**src/rtl/genius_playback_ctrl.sv**
```systemverilog
// Playback sequencer for a Simon-style game: fetches, shows and blanks each symbol of a round,
// then waits for the player to finish or go idle.
module genius_playback_ctrl #(
  parameter int unsigned ON_TICKS      = 12_500_000,
  parameter int unsigned OFF_TICKS     = 6_250_000,
  parameter int unsigned TIMEOUT_TICKS = 250_000_000
) (
  input  logic       clock,
  input  logic       reset,
  input  logic       start,
  input  logic [3:0] level,
  input  logic [1:0] sym_in,
  input  logic       btn_event,
  input  logic       input_done,
  input  logic       abort,
  output logic       sym_req,
  output logic [3:0] sym_idx,
  output logic       show,
  output logic [1:0] sym_out,
  output logic       busy,
  output logic       done,
  output logic       timeout
);

  typedef enum logic [2:0] {StIdle, StFetch, StLatch, StOn, StOff, StWait} state_e;

  localparam logic [31:0] OnLast      = 32'(ON_TICKS - 1);
  localparam logic [31:0] OffLast     = 32'(OFF_TICKS - 1);
  localparam logic [31:0] TimeoutLast = 32'(TIMEOUT_TICKS - 1);

  state_e      state_q;
  logic [3:0]  len_q;
  logic [3:0]  idx_q;
  logic [1:0]  sym_q;
  logic [31:0] cnt_q;
  logic        done_q;
  logic        timeout_q;

  always_ff @(posedge clock) begin
    if (!reset) begin
      state_q   <= StIdle;
      len_q     <= '0;
      idx_q     <= '0;
      sym_q     <= '0;
      cnt_q     <= '0;
      done_q    <= 1'b0;
      timeout_q <= 1'b0;
    end else begin
      done_q    <= 1'b0;
      timeout_q <= 1'b0;
      if (abort && (state_q != StIdle)) begin
        state_q <= StIdle;
        cnt_q   <= '0;
      end else begin
        unique case (state_q)
          StIdle: begin
            if (start) begin
              len_q   <= level;
              idx_q   <= '0;
              cnt_q   <= '0;
              state_q <= StFetch;
            end
          end
          StFetch: state_q <= StLatch;
          StLatch: begin
            sym_q   <= sym_in;
            cnt_q   <= '0;
            state_q <= StOn;
          end
          StOn: begin
            if (cnt_q == OnLast) begin
              cnt_q   <= '0;
              state_q <= StOff;
            end else begin
              cnt_q <= cnt_q + 32'd1;
            end
          end
          StOff: begin
            if (cnt_q == OffLast) begin
              cnt_q <= '0;
              // idx stops at len_q, so level=15 plays 16 symbols without wrapping
              if (idx_q == len_q) begin
                state_q <= StWait;
              end else begin
                idx_q   <= idx_q + 4'd1;
                state_q <= StFetch;
              end
            end else begin
              cnt_q <= cnt_q + 32'd1;
            end
          end
          StWait: begin
            // input_done wins over a button press, which in turn defers expiry
            if (input_done) begin
              cnt_q   <= '0;
              done_q  <= 1'b1;
              state_q <= StIdle;
            end else if (btn_event) begin
              cnt_q <= '0;
            end else if (cnt_q == TimeoutLast) begin
              cnt_q     <= '0;
              timeout_q <= 1'b1;
              state_q   <= StIdle;
            end else begin
              cnt_q <= cnt_q + 32'd1;
            end
          end
          default: state_q <= StIdle;
        endcase
      end
    end
  end

  assign sym_req = (state_q == StFetch);
  assign sym_idx = idx_q;
  assign show    = (state_q == StOn);
  assign sym_out = (state_q == StOn) ? sym_q : 2'b00;
  assign busy    = (state_q != StIdle);
  assign done    = done_q;
  assign timeout = timeout_q;

endmodule

```
**config.mk**
```make
export PLATFORM = asap7
export DESIGN_NAME = genius_playback_ctrl
export DESIGN_NICKNAME = d
export VERILOG_FILES = /design/src/rtl/genius_playback_ctrl.sv
export SDC_FILE = /design/constraint.sdc
export NUM_CORES = 1
export LEC_CHECK = 0
export ABC_AREA = 1
export BUFFER_PORTS_ARGS = -buffer_cell BUFx2_ASAP7_75t_R
export CAP_MARGIN = 5
export CORE_MARGIN = 1
export CORE_UTILIZATION = 30
export CORNER = TC
export CTS_CLUSTER_SIZE = 8
export DETAILED_ROUTE_END_ITERATION = 10
export GPL_TIMING_DRIVEN = 0
export SETUP_SLACK_MARGIN = 15.0
export SYNTH_ARGS = -nofsm -noshare
export SYNTH_HDL_FRONTEND = slang
export SYNTH_SLANG_ARGS = --single-unit
```
**constraint.sdc**
```tcl
# times in ps, capacitances in fF
create_clock -name clock -period 425 [get_ports clock]
set_input_delay 85 -clock clock [delete_from_list [all_inputs] [get_ports clock]]
set_output_delay 85 -clock clock [all_outputs]
set_load 3 [all_outputs]
```
; ---- Yosys cells after proc, flatten, opt, wreduce, memory -nomap -nowiden
; Index checks and enable logic that the tools add are counted.
[word_totals]
input_bits = 12
regBits = 47
output_inout_bits = 11
word_cells = 62
[op_classes]
reduce_logical = 13
eq_ne = 15
mux = 22
addsub = 2
bitwise = 3
[ops]
columns = op, n
row1 = $mux W32, 6
row2 = $pmux W32 S5, 1
row3 = $add A32 B1 Y32 const B, 1
row4 = $eq A32 B23 Y1 const B, 1
row5 = $eq A32 B24 Y1 const B, 1
row6 = $eq A32 B28 Y1 const B, 1
row7 = $mux W3, 7
row8 = $pmux W3 S6, 1
row9 = $mux W4, 3
row10 = $reduce_and A5 Y1, 2
row11 = $pmux W4 S2, 1
row12 = $eq A3 B2 Y1 const B, 2
row13 = $eq A3 B3 Y1 const B, 2
row14 = $ne A2 B2 Y1 const B, 3
row15 = $ne A3 B3 Y1 const B, 2
row16 = $reduce_bool A5 Y1, 1
row17 = $reduce_or A5 Y1, 1
row18 = $add A4 B1 Y4 const B, 1
row19 = $eq A4 B4 Y1, 1
row20 = $reduce_and A2 Y1, 2
row21 = $eq A3 B1 Y1 const B, 1
row22 = $logic_not A3 Y1, 1
row23 = $not A1 Y1, 3
row24 = $reduce_and A3 Y1, 1
row25 = 8 further kinds, 9

; ---- Longest topological paths before layout
; Gate-level depths: netlist of the first run.
[depth]
depth_word = 5
depth_mapped = 12
ltp_nobuf = 10

; ---- Least setup slack after synthesis of the first run
; Ideal clock, no wire load.
[synth_path]
kind = flip-flop to flip-flop
from = reg cnt_q[10]
to = reg cnt_q[10]
period_less_slack_ps = 325.3
path_buffers = 1
path_stages_with_launch = 12
setup_ps = 20.2
t_required_ps = 404.8
setup_slack_ps = 99.7
t_arrival_ps = 305.1
path_cell_list = DFFHQNx1 -> NOR2x2 -> INVx5 -> NOR2x2 -> NAND2x2 -> NOR2x2 -> AOI21x1 -> NOR2x2 -> NAND2x2 -> NAND2x2 -> BUFx12f -> NOR2x2
[synth_via]
elab_chain_cells = 5
elab_cells_between_ends = 10
cone_classes = add/sub: 1 / eq/ne: 3 / mux: 6
[synth_lines]
columns = element, line
row1 = from (decl), 35  ; logic [31:0] cnt_q;
row2 = from (signal assigned), 75  ; cnt_q <= cnt_q + 32'd1;
row3 = from (signal assigned), 89  ; cnt_q <= cnt_q + 32'd1;
row4 = from (signal assigned), 105  ; cnt_q <= cnt_q + 32'd1;
row5 = $add A32 B1 Y32 or $eq A32 B28 Y1 (tied branches), --
row6 = $mux W32, 100  ; end else if (cnt_q == TimeoutLast) begin
row7 = $mux W32, 98  ; end else if (btn_event) begin
row8 = $mux W32, 94  ; if (input_done) begin
row9 = $pmux W32 S5 *, 55  ; unique case (state_q)
; Mark *: on every way between the ends. The rest lies on a longest branch, timed or not.
; A chain may end at the register's enable or synchronous reset.

; ---- Worst setup path in the final report of the first run
[layout_path]
from = reg cnt_q[10]
to = reg cnt_q[19]
; Same word-level chain as after synthesis.

==> impl_summary.log, run 1 <==
[metrics] result of the run: finished clean
[metrics] global-route layer with the greatest usage: M2
[metrics] synth top area cells: DFFHQNx1 25%, NOR2x1 12%, NAND2x1 11%
[metrics] wire length of the first global-routing pass: about 1700 um
[metrics] slowest library cell on the worst path: DFFHQNx1
[metrics] dominant cell type by count on the critical path: NOR2x2
[metrics] worst skew pair latency: a little over 60 ps
[metrics] cell family with most CP delay: simple AND/OR/NAND/NOR gates
[metrics] global routing M3 resource utilization: 0.1060
[metrics] Crit Path Max Fanout: 10
[metrics] Remaining Overflow, GRT: 0
[metrics] primary flip-flop cell chosen by synthesis mapping: DFFHQNx1
[metrics] Fin Clk Skew: about 4.9 ps
[metrics] fraction of synthesized cell area taken by the top area cell type: 0.2459
[metrics] top cells by instance count after synthesis: 76 x NOR2x1, 67 x NAND2x1, 58 x INVx1
[metrics] leakage power summed over all cells: roughly 54 nW
[metrics] share of final-layout standard cells stronger than drive strength 1: 0.2779
[metrics] number of inserted filler cells in the final layout: around 910
[metrics] critical setup path kind: flop to flop
[metrics] clock sink total: 47
[metrics] Core ar.: 183.0 sq um
[metrics] register area share after synthesis: 0.2459
[metrics] global placer's final weighted congestion: 0.5384
[metrics] M4 track demand over resource in global routing: 0.01385
[metrics] crit path time final: 365.3 ps
[metrics] largest net degree at the start of global routing: 16
[metrics] clk root buf: BUFx4
[metrics] list of cells traversed by the critical path: NOR2x2, INVx5, NOR2x2, NAND2x2, NOR2x2, AOI21x1, NOR2x2, NAND2x2, NAND2x2, BUFx12f, NOR2x2
[metrics] top-count cell post-synth: NOR2x1
[metrics] M2 Resource Use GR: 0.1265
[metrics] slew of the pin with the lowest slew margin: between 100 and 150 ps
[metrics] 1st-pass router iterations: 2
[metrics] maximum clock rate: 2.737 GHz
[metrics] DRC violations left: 0
[metrics] initial cell density of the core: 0.3046
[metrics] via count of the first global-routing pass: roughly 3600
[metrics] number of buffers created by CTS: 5
[metrics] number of buffers inserted by hold repair at cts: 0
[metrics] Inserted Diodes: 0
[metrics] total die area: 244.3 sq um
[metrics] type of element launching the critical path: flop
[metrics] # placed instances: 603
[metrics] number of nets produced by synthesis: slightly below 500
[metrics] register-to-register setup slack: ~60 ps
[metrics] final-layout setup total negative slack: 0 ps
[metrics] DRT iter0 DRCs: 91
[metrics] number of nets in the layout: 522
[metrics] post-place instance area: between 60 and 70 sq um
[metrics] Clock Pin Slew Worst Setup and Hold Paths: between 20 and 30 ps
[metrics] number of placed I/O pins: 23
[metrics] buffers inserted during post-CTS setup optimization: 0
[metrics] Crit path largest cell delay: 82 ps
[metrics] antenna-violating nets left: 0
[metrics] Post-Synthesis Mean Instance Area: about 0.12 sq um
[metrics] number of buffer and inverter stages on the critical path: 2
[metrics] total of flip-flops plus latches after synthesis: 47
[metrics] worst min-delay path category: input port to flop
[metrics] RSZ-0062 raised after global routing: no
[metrics] Unique masters post-synth: 35
[metrics] cell count after synthesis: approximately 480
[metrics] largest buffer count on any clock path: 2
[metrics] synth-to-layout area growth: 10.07%
[metrics] number of instances resized during post-cts repair: 0
[metrics] via count: 3733
[metrics] floorplan die height: 15.63 um
[metrics] maximum resistive drop on vdd: around 1.8 mV
[metrics] endpoint kind of the worst setup timing path: flop
[metrics] H-tree Lvls: 2
[metrics] maximum capacitance violations: 0
[metrics] final wirelength: 1034 um
[metrics] library cell occupying the most area in the post-synthesis netlist: DFFHQNx1
[metrics] Max transition margin: 0.6729
[metrics] non-filler instance count after layout: about 600
[metrics] cell area after layout: around 60 sq um
[metrics] summed instance area of the synthesized netlist: around 56 sq um
[metrics] warning count from the yosys run: 1
[metrics] TritonCTS clock tree: built
[metrics] areal power density over the cells: about 6600 nW/um^2
[metrics] average vias per placed instance: 6.110
[metrics] max-slew violation count: 0
[metrics] Post-DP HPWL: 848.3 um
[metrics] routed len/inst: approximately 1.7 um
[metrics] combined global-route utilization of all metal layers: 0.05392
[metrics] number of input and output port buffers inserted: 22
[metrics] Worst Path Arrival: just over 400 ps
[metrics] Row Count: 50
[metrics] overall die width: 15.63 um
[metrics] data required time at the worst endpoint: between 400 and 500 ps
[metrics] final count of hold timing violations: 0
[metrics] final setup violation count: 0
[metrics] final worst path period share: 0.8596
[metrics] share of synthesized registers carrying an async set or reset: 0
final cells by class:
cell class                      instances  area, sq um  area share
Buffer                                 15        1.881     0.03066
Clock buffer                            6       0.9477     0.01545
Tap cell                              100        2.916     0.04753
Inverter                               67        3.208     0.05228
Multi-Input combinational cell        352        36.95      0.6022
Clock inverter                          2       0.1458    0.002376
Sequential cell                        47        13.71      0.2234
Timing Repair Buffer                   22        1.604     0.02614
sequential cells by signal, summed over array words and instances (netlist names):
| register | flops |
|---|---|
| cnt_q | 32 |
| len_q | 4 |
| sym_idx | 4 |
| state_q | 3 |
| sym_q | 2 |
| done | 1 |
| timeout | 1 |
power by group:
group | total, mW | switching [mW] | leakage, nW | internal [mW]
sequential | 0.157 | 0.0109 | 10.3 | 0.146
clock | 0.0939 | 0.0472 | 1.47 | 0.0467
combinational | 0.157 | 0.101 | 42.7 | 0.0561
total | 0.408 | 0.159 | 54.5 | 0.249
per-layer routing:
metal	share of wire	up-vias	routed length [um]
M1	-	1571	-
M2	0.44	2019	451
M3	0.48	119	495
M4	0.058	24	60
M5	0.025	0	26
M6	0	0	0
M7	0	-	0
stage by stage:
| step | utilization | worst slack (ps) | hold slack [ps] | total power, mW |
|---|---|---|---|---|
| after floorplan | - | 99.72 | 64.40 | 0.2961 |
| after global placement | 0.3293 | 60.42 | 65.80 | 0.3197 |
| after detailed placement | 0.3293 | 61.36 | 66.73 | 0.3210 |
| after CTS | 0.3353 | 61.67 | 36.59 | 0.4117 |
| after global routing | 0.3353 | 47.57 | 36.16 | 0.4224 |
| final | 0.3353 | 59.65 | 38.58 | 0.4080 |
final timing paths:
kind	startpoint	endpoint	cells after the start
max reg2reg	cnt_q[10]	cnt_q[19]	11
min reg2reg	sym_idx[3]	sym_idx[3]	2
max	cnt_q[10]	cnt_q[19]	11
min	input_done	done	2
cell usage in the layout, fill, tap and decap left out, drive strengths merged:
cell and n:
XNOR2 3, AND2 29, BUF 43, NAND3 10, NOR3 5, DFFHQN 47, OAI21 19, AOI211 1
OR2 1, AO21 17, XOR2 18, NAND2 75, AND3 24, OA211 6, INV 69, AOI21 24
OR4 3, AND4 7, NOR2 95, OR3 12, OAI22 1, AND5 2
cells by family (layout without fill, tap and decap cells):
logic type                count (synthesis)  after routing  synth area share
and+or+nand+nor                         263            263            0.4674
buffers and inverters                    82            112           0.09129
AOI/OAI and AO/OA                        68             68            0.1350
DFF                                      47             47            0.2459
xor gates and xnor gates                 21             21           0.06042
(Power assumes the default switching activity.)
==> run 2: changes to the inputs <==
- CELL_PAD_IN_SITES_DETAIL_PLACEMENT: not set -> 0
- CELL_PAD_IN_SITES_GLOBAL_PLACEMENT: not set -> 1
- PLACE_DENSITY_LB_ADDON: not set -> 0.1
==> impl_summary.log, run 2 (synthesis gave the netlist of run 1 again) <==
[metrics] buffers inserted during post-CTS setup optimization: 0
[metrics] final wirelength: approximately 1200 um
[metrics] max-slew violation count: 0
[metrics] clock sink total: 47
[metrics] fraction of power consumed by the clock network: 0.241
[metrics] total die area: between 200 and 250 sq um
[metrics] Worst Setup Slack, final: a little over 60 ps
[metrics] Row Count: 50
[metrics] Internal Pwr Total: between 200 and 300 uW
[metrics] critical setup path kind: flop to flop
[metrics] Clock Pin Slew Worst Setup and Hold Paths: 30 ps
[metrics] worst-case hold slack: about 38 ps
[metrics] DRC violations left: 0
[metrics] length of routed M3 wiring: 564 um
[metrics] DRT iter0 DRCs: between 40 and 50
[metrics] dominant cell type by count on the critical path: NOR2x2
[metrics] max reg flops: 32
[metrics] # placed instances: about 600
[metrics] largest net degree at the start of global routing: 15
[metrics] final-layout setup total negative slack: 0 ps
[metrics] synth-to-layout area growth: 10.23%
[metrics] register share of total power: 0.379
[metrics] combined global-route utilization of all metal layers: 0.06013
[metrics] number of nets in the layout: between 500 and 600
[metrics] number of placed I/O pins: 23
[metrics] highest-count cells in the layout ignoring fill and taps: 76 x NOR2x1, 67 x NAND2x1, 58 x INVx1
[metrics] worst min-delay path category: input port to flop
[metrics] 1st-pass router iterations: 3
[metrics] areal power density over the cells: 6736 nW/um^2
[metrics] Remaining Overflow, GRT: 0
[metrics] overall die width: between 15 and 20 um
[metrics] final setup violation count: 0
[metrics] TritonCTS clock tree: built
[metrics] global placer's final weighted congestion: roughly 0.54
[metrics] cell area after layout: roughly 60 sq um
[metrics] average vias per placed instance: 6.038
[metrics] Crit path largest cell delay: just over 80 ps
[metrics] switching portion of total power: 0.3820
[metrics] register-to-register setup slack: 61 ps
[metrics] initial cell density of the core: 0.3046
[metrics] largest buffer count on any clock path: 2
[metrics] switching pwr: about 160 uW
[metrics] result of the run: finished clean
[metrics] Fin Clk Skew: just over 5 ps
[metrics] final worst path period share: 0.8564
[metrics] worst skew pair latency: a little over 60 ps
[metrics] Design Power: 413.9 uW
[metrics] post-layout utilization of the core: 0.3358
[metrics] combinational cell fraction of total power: 0.379
[metrics] Core ar.: 183.0 sq um
[metrics] slew of the pin with the lowest slew margin: around 110 ps
[metrics] non-filler instance count after layout: between 600 and 700
[metrics] via count of the first global-routing pass: 3531
[metrics] slowest library cell on the worst path: DFFHQNx1
[metrics] RSZ-0062 raised after global routing: no
[metrics] maximum resistive drop on vdd: between 2 and 2.5 mV
[metrics] Crit Path Max Fanout: 10
[metrics] endpoint kind of the worst setup timing path: flop
[metrics] M2 routed wirelength after detailed routing: approximately 540 um
[metrics] Largest Register: cnt_q
[metrics] wire length of the first global-routing pass: between 1500 and 2000 um
[metrics] M4 Wirelength: around 36 um
[metrics] post-place instance area: between 60 and 70 sq um
[metrics] list of cells traversed by the critical path: NOR2x2, INVx5, NOR2x2, NAND2x2, NOR2x2, AOI21x1, NOR2x2, NAND2x2, NAND2x2, BUFx12f, NOR2x2
[metrics] number of instances resized during post-cts repair: 0
[metrics] number of input and output port buffers inserted: 22
[metrics] Worst Path Arrival: around 410 ps
[metrics] Post-DP HPWL: around 960 um
[metrics] Max transition margin: 0.6503
[metrics] data required time at the worst endpoint: around 470 ps
[metrics] crit path time final: roughly 360 ps
[metrics] number of buffers inserted by hold repair at cts: 0
[metrics] uppermost metal layer occupied by signal nets: M5
[metrics] DP Worst Slack: around 56 ps
[metrics] maximum clock rate: between 2 and 3 GHz
[metrics] maximum capacitance violations: 0
[metrics] Inserted Diodes: 0
[metrics] via count: 3689
[metrics] number of buffers created by CTS: 5
[metrics] most common library cell in the layout ignoring fill and taps: NOR2x1
[metrics] antenna-violating nets left: 0
[metrics] final count of hold timing violations: 0
[metrics] share of final-layout standard cells stronger than drive strength 1: 0.2779
[metrics] H-tree Lvls: 2
[metrics] floorplan die height: approximately 16 um
[metrics] routed len/inst: 1.907 um
[metrics] leakage power summed over all cells: between 50 and 60 nW
[metrics] clk root buf: BUFx4
[metrics] type of element launching the critical path: flop
## run 2: per-layer routing
layer,vias to the layer above,global-route usage
M5,0,0.01573
M1,1571,-
M2,2016,0.1420
M6,0,0
M7,-,0
M3,78,0.1208
M4,24,0.01288
## run 2: final timing paths
kind / start / end / depth (start not counted)
hold reg to reg: sym_idx[3] / sym_idx[3] / 2
setup reg to reg: cnt_q[10] / cnt_q[7] / 11
setup / recovery: cnt_q[10] / cnt_q[7] / 11
hold / removal: input_done / done / 2
## run 2: cell type report
| class | count | area (sq um) |
|---|---|---|
| Buffer | 15 | 1.881 |
| Clock buffer | 8 | 1.181 |
| Fill cell | 942 | 121.5 |
| Inverter | 67 | 3.208 |
| Multi-Input combinational cell | 352 | 36.95 |
| Sequential cell | 47 | 13.71 |
| Tap cell | 100 | 2.916 |
| Timing Repair Buffer | 22 | 1.604 |
## run 2: worst max-delay path: cells and delay by family (launching register included)
kind,cells,cell delay (ps)
flops,1,82
simple gates,8,173
compound gates,1,34
buf+inv,2,53
## run 2: power by group through the flow
stage | clock [mW] | combinational [mW] | sequential [mW]
finish | 0.0999 | 0.157 | 0.157
global route | 0.107 | 0.167 | 0.158
CTS | 0.103 | 0.161 | 0.157
detailed placement | 0 | 0.160 | 0.163
global placement | 0 | 0.160 | 0.163
floorplan | 0 | 0.134 | 0.162
==> run 3: changes to the inputs <==
- ABC_AREA: 1 -> 0
==> impl_summary.log, run 3 <==
[metrics] summed instance area of the synthesized netlist: approximately 38 sq um
[metrics] number of nets produced by synthesis: about 300
[metrics] crit path time final: between 300 and 400 ps
[metrics] total die area: 173.8 sq um
[metrics] Row Count: between 40 and 50
[metrics] areal power density over the cells: around 9500 nW/um^2
[metrics] Unique masters post-synth: 29
[metrics] maximum capacitance violations: 0
[metrics] Worst Hold Depth: 2
[metrics] endpoint kind of the worst setup timing path: flop
[metrics] share of final-layout standard cells stronger than drive strength 1: 0.3797
[metrics] global placer's final weighted congestion: around 0.52
[metrics] wire length of the first global-routing pass: 1250 um
[metrics] register area share after synthesis: 0.3652
[metrics] antenna-violating nets left: 0
[metrics] cell area after layout: 42.68 sq um
[metrics] Fin Clk Skew: 4.881 ps
[metrics] worst min-delay path category: input port to flop
[metrics] RSZ-0062 raised after global routing: no
[metrics] average vias per placed instance: about 6.4
[metrics] H-tree Lvls: 2
[metrics] via count of the first global-routing pass: between 2000 and 2500
[metrics] DRT iter0 DRCs: between 40 and 50
[metrics] critical setup path kind: flop to flop
[metrics] final worst path period share: 0.8581
[metrics] hold wc startpoint: level[1]
[metrics] compound-gate portion of the synthesized area: 0.1317
[metrics] result of the run: finished clean
[metrics] Crit Path Max Fanout: 10
[metrics] largest net degree at the start of global routing: 17
[metrics] 1st-pass router iterations: 3
[metrics] area share of and/or/nand/nor cells after synthesis: 0.3699
[metrics] max reg flops: 32
[metrics] number of instances resized during post-cts repair: 0
[metrics] register-to-register setup slack: around 60 ps
[metrics] Post-Synthesis Mean Instance Area: between 0.1 and 0.15 sq um
[metrics] initial cell density of the core: 0.3048
[metrics] maximum resistive drop on vdd: around 4.1 mV
[metrics] top-count cell post-synth: DFFHQNx1
[metrics] Core ar.: ~120 sq um
[metrics] highest-count cells in the layout ignoring fill and taps: 47 x DFFHQNx1, 30 x BUFx2, 28 x NAND2x1
[metrics] post-place instance area: 41.52 sq um
[metrics] Clock Pin Slew Worst Setup and Hold Paths: approximately 31 ps
[metrics] buffers inserted during post-CTS setup optimization: 0
[metrics] worst skew pair latency: slightly above 60 ps
[metrics] library cell occupying the most area in the post-synthesis netlist: DFFHQNx1
[metrics] combined global-route utilization of all metal layers: 0.05674
[metrics] fraction of synthesized cell area taken by the top area cell type: 0.3652
[metrics] Design Power: 405.3 uW
[metrics] synth-to-layout area growth: 13.71%
[metrics] number of input and output port buffers inserted: 22
[metrics] number of nets in the layout: 327
[metrics] max-slew violation count: 0
[metrics] dominant combinational cell family by area after synthesis: simple AND/OR/NAND/NOR gates
[metrics] number of placed I/O pins: 23
[metrics] number of buffers inserted by hold repair at cts: 0
[metrics] largest buffer count on any clock path: 2
[metrics] terminus of the critical flop-to-flop path: cnt_q[19]
[metrics] length of routed M3 wiring: around 360 um
[metrics] terminating pin of the worst hold path: len_q[1]
[metrics] post-synthesis share of cell area spent on xor and xnor gates: 0.07692
[metrics] Largest Register: cnt_q
[metrics] routed len/inst: between 1.5 and 2 um
[metrics] type of element launching the critical path: flop
[metrics] Worst R2R Start: cnt_q[4]
[metrics] clk root buf: BUFx4
[metrics] final-layout setup total negative slack: 0 ps
[metrics] uppermost metal layer occupied by signal nets: M5
[metrics] synth top area cells: DFFHQNx1 37%, NAND2x1 6.5%, OR3x1 5.8%
[metrics] data required time at the worst endpoint: between 400 and 500 ps
[metrics] final setup violation count: 0
[metrics] number of buffers created by CTS: 5
[metrics] leakage power summed over all cells: between 30 and 40 nW
[metrics] Adder-Cell Fraction of Synth Area: 0
[metrics] DRC violations left: 0
[metrics] overall die width: between 10 and 15 um
[metrics] cell count of the worst reg-to-reg path: 7
[metrics] floorplan die height: 13.18 um
[metrics] Remaining Overflow, GRT: 0
[metrics] clock sink total: 47
[metrics] Post-DP HPWL: between 500 and 600 um
[metrics] final count of hold timing violations: 0
[metrics] top cells by instance count after synthesis: 47 x DFFHQNx1, 28 x NAND2x1, 25 x OR3x1
[metrics] via count: 2555
[metrics] total of flip-flops plus latches after synthesis: 47
[metrics] Max transition margin: 0.7955
[metrics] TritonCTS clock tree: built
[metrics] cell count after synthesis: approximately 290
[metrics] slew of the pin with the lowest slew margin: around 65 ps
[metrics] primary flip-flop cell chosen by synthesis mapping: DFFHQNx1
[metrics] most common library cell in the layout ignoring fill and taps: DFFHQNx1
[metrics] final wirelength: 774 um
[metrics] Inserted Diodes: 0
[metrics] maximum clock rate: 2.742 GHz
[metrics] warning count from the yosys run: 1
[metrics] Worst Path Arrival: roughly 410 ps
[metrics] share of synthesized registers carrying an async set or reset: 0
[metrics] M2 routed wirelength after detailed routing: around 360 um
[metrics] M4 Wirelength: between 20 and 30 um
==> run 3: changes by cell type in the layout (fill, tap and decap cells not counted), moves of 13 or more <==
cell / change
NAND2x1: -39
NOR2x2: -19
AOI21x1: -24
OR4x1: +17
INVx1: -37
OR3x1: +13
NOR2x1: -69
==> run 3: cell families (layout without fill, tap and decap cells) <==
group                     after synthesis  count (layout)
AOI/OAI and AO/OA                      40              40
DFF                                    47              47
buffers and inverters                  35              65
xor gates and xnor gates               18              18
and+or+nand+nor                       146             146
==> run 3: final cells by class <==
| class | count | area, sq um |
|---|---|---|
| buffer | 14 | 1.196 |
| clock buffer | 6 | 0.9477 |
| clock inverter | 2 | 0.2041 |
| fill | 637 | 80.47 |
| inverter | 21 | 0.9185 |
| multi-input combinational | 204 | 21.71 |
| sequential | 47 | 13.71 |
| tap | 82 | 2.391 |
| timing repair buffer | 22 | 1.604 |
==> run 3: stage by stage <==
stage | hold WS, ps | instances | setup slack [ps] | utilization
finish | 51.01 | 398 | 60.31 | 0.3466
global route | 45.70 | 398 | 48.12 | 0.3466
CTS | 48.92 | 398 | 60.28 | 0.3466
detailed placement | 73.90 | 390 | 64.05 | 0.3372
global placement | 73.53 | 390 | 65.38 | 0.3372
floorplan | 69.09 | 286 | 89.91 | -
==> run 3: worst max-delay path by stage <==
stage	depth (start not counted)	end	slack (ps)	start
after global placement	7	cnt_q[31]	65	cnt_q[20]
after CTS	7	cnt_q[23]	60	cnt_q[20]
after floorplan	7	cnt_q[19]	90	cnt_q[4]
after detailed placement	7	cnt_q[19]	64	cnt_q[4]
after global routing	7	cnt_q[23]	48	cnt_q[19]
final	7	cnt_q[19]	60	cnt_q[4]
==> run 3: report_power, final <==
part | switching [mW] | total (mW) | internal [mW]
Clock | 0.0494 | 0.0973 | 0.0478
Sequential | 0.00762 | 0.156 | 0.148
Combinational | 0.0852 | 0.152 | 0.0668
==> run 3: critical path, stage by stage, from the launching register on <==
cell	delay [ps]
DFFHQNx1	69
OR5x1	64
AO211x2	37
OR4x1	45
BUFx3	31
OR5x1	51
XOR2x2	35
AND2x2	19
==> run 3: per-layer routing <==
metal	GRT usage	vias up
M1	-	1068
M2	0.1364	1409
M3	0.1065	62
M4	0.01492	16
M5	0.02062	0
M6	0	0
M7	0	-
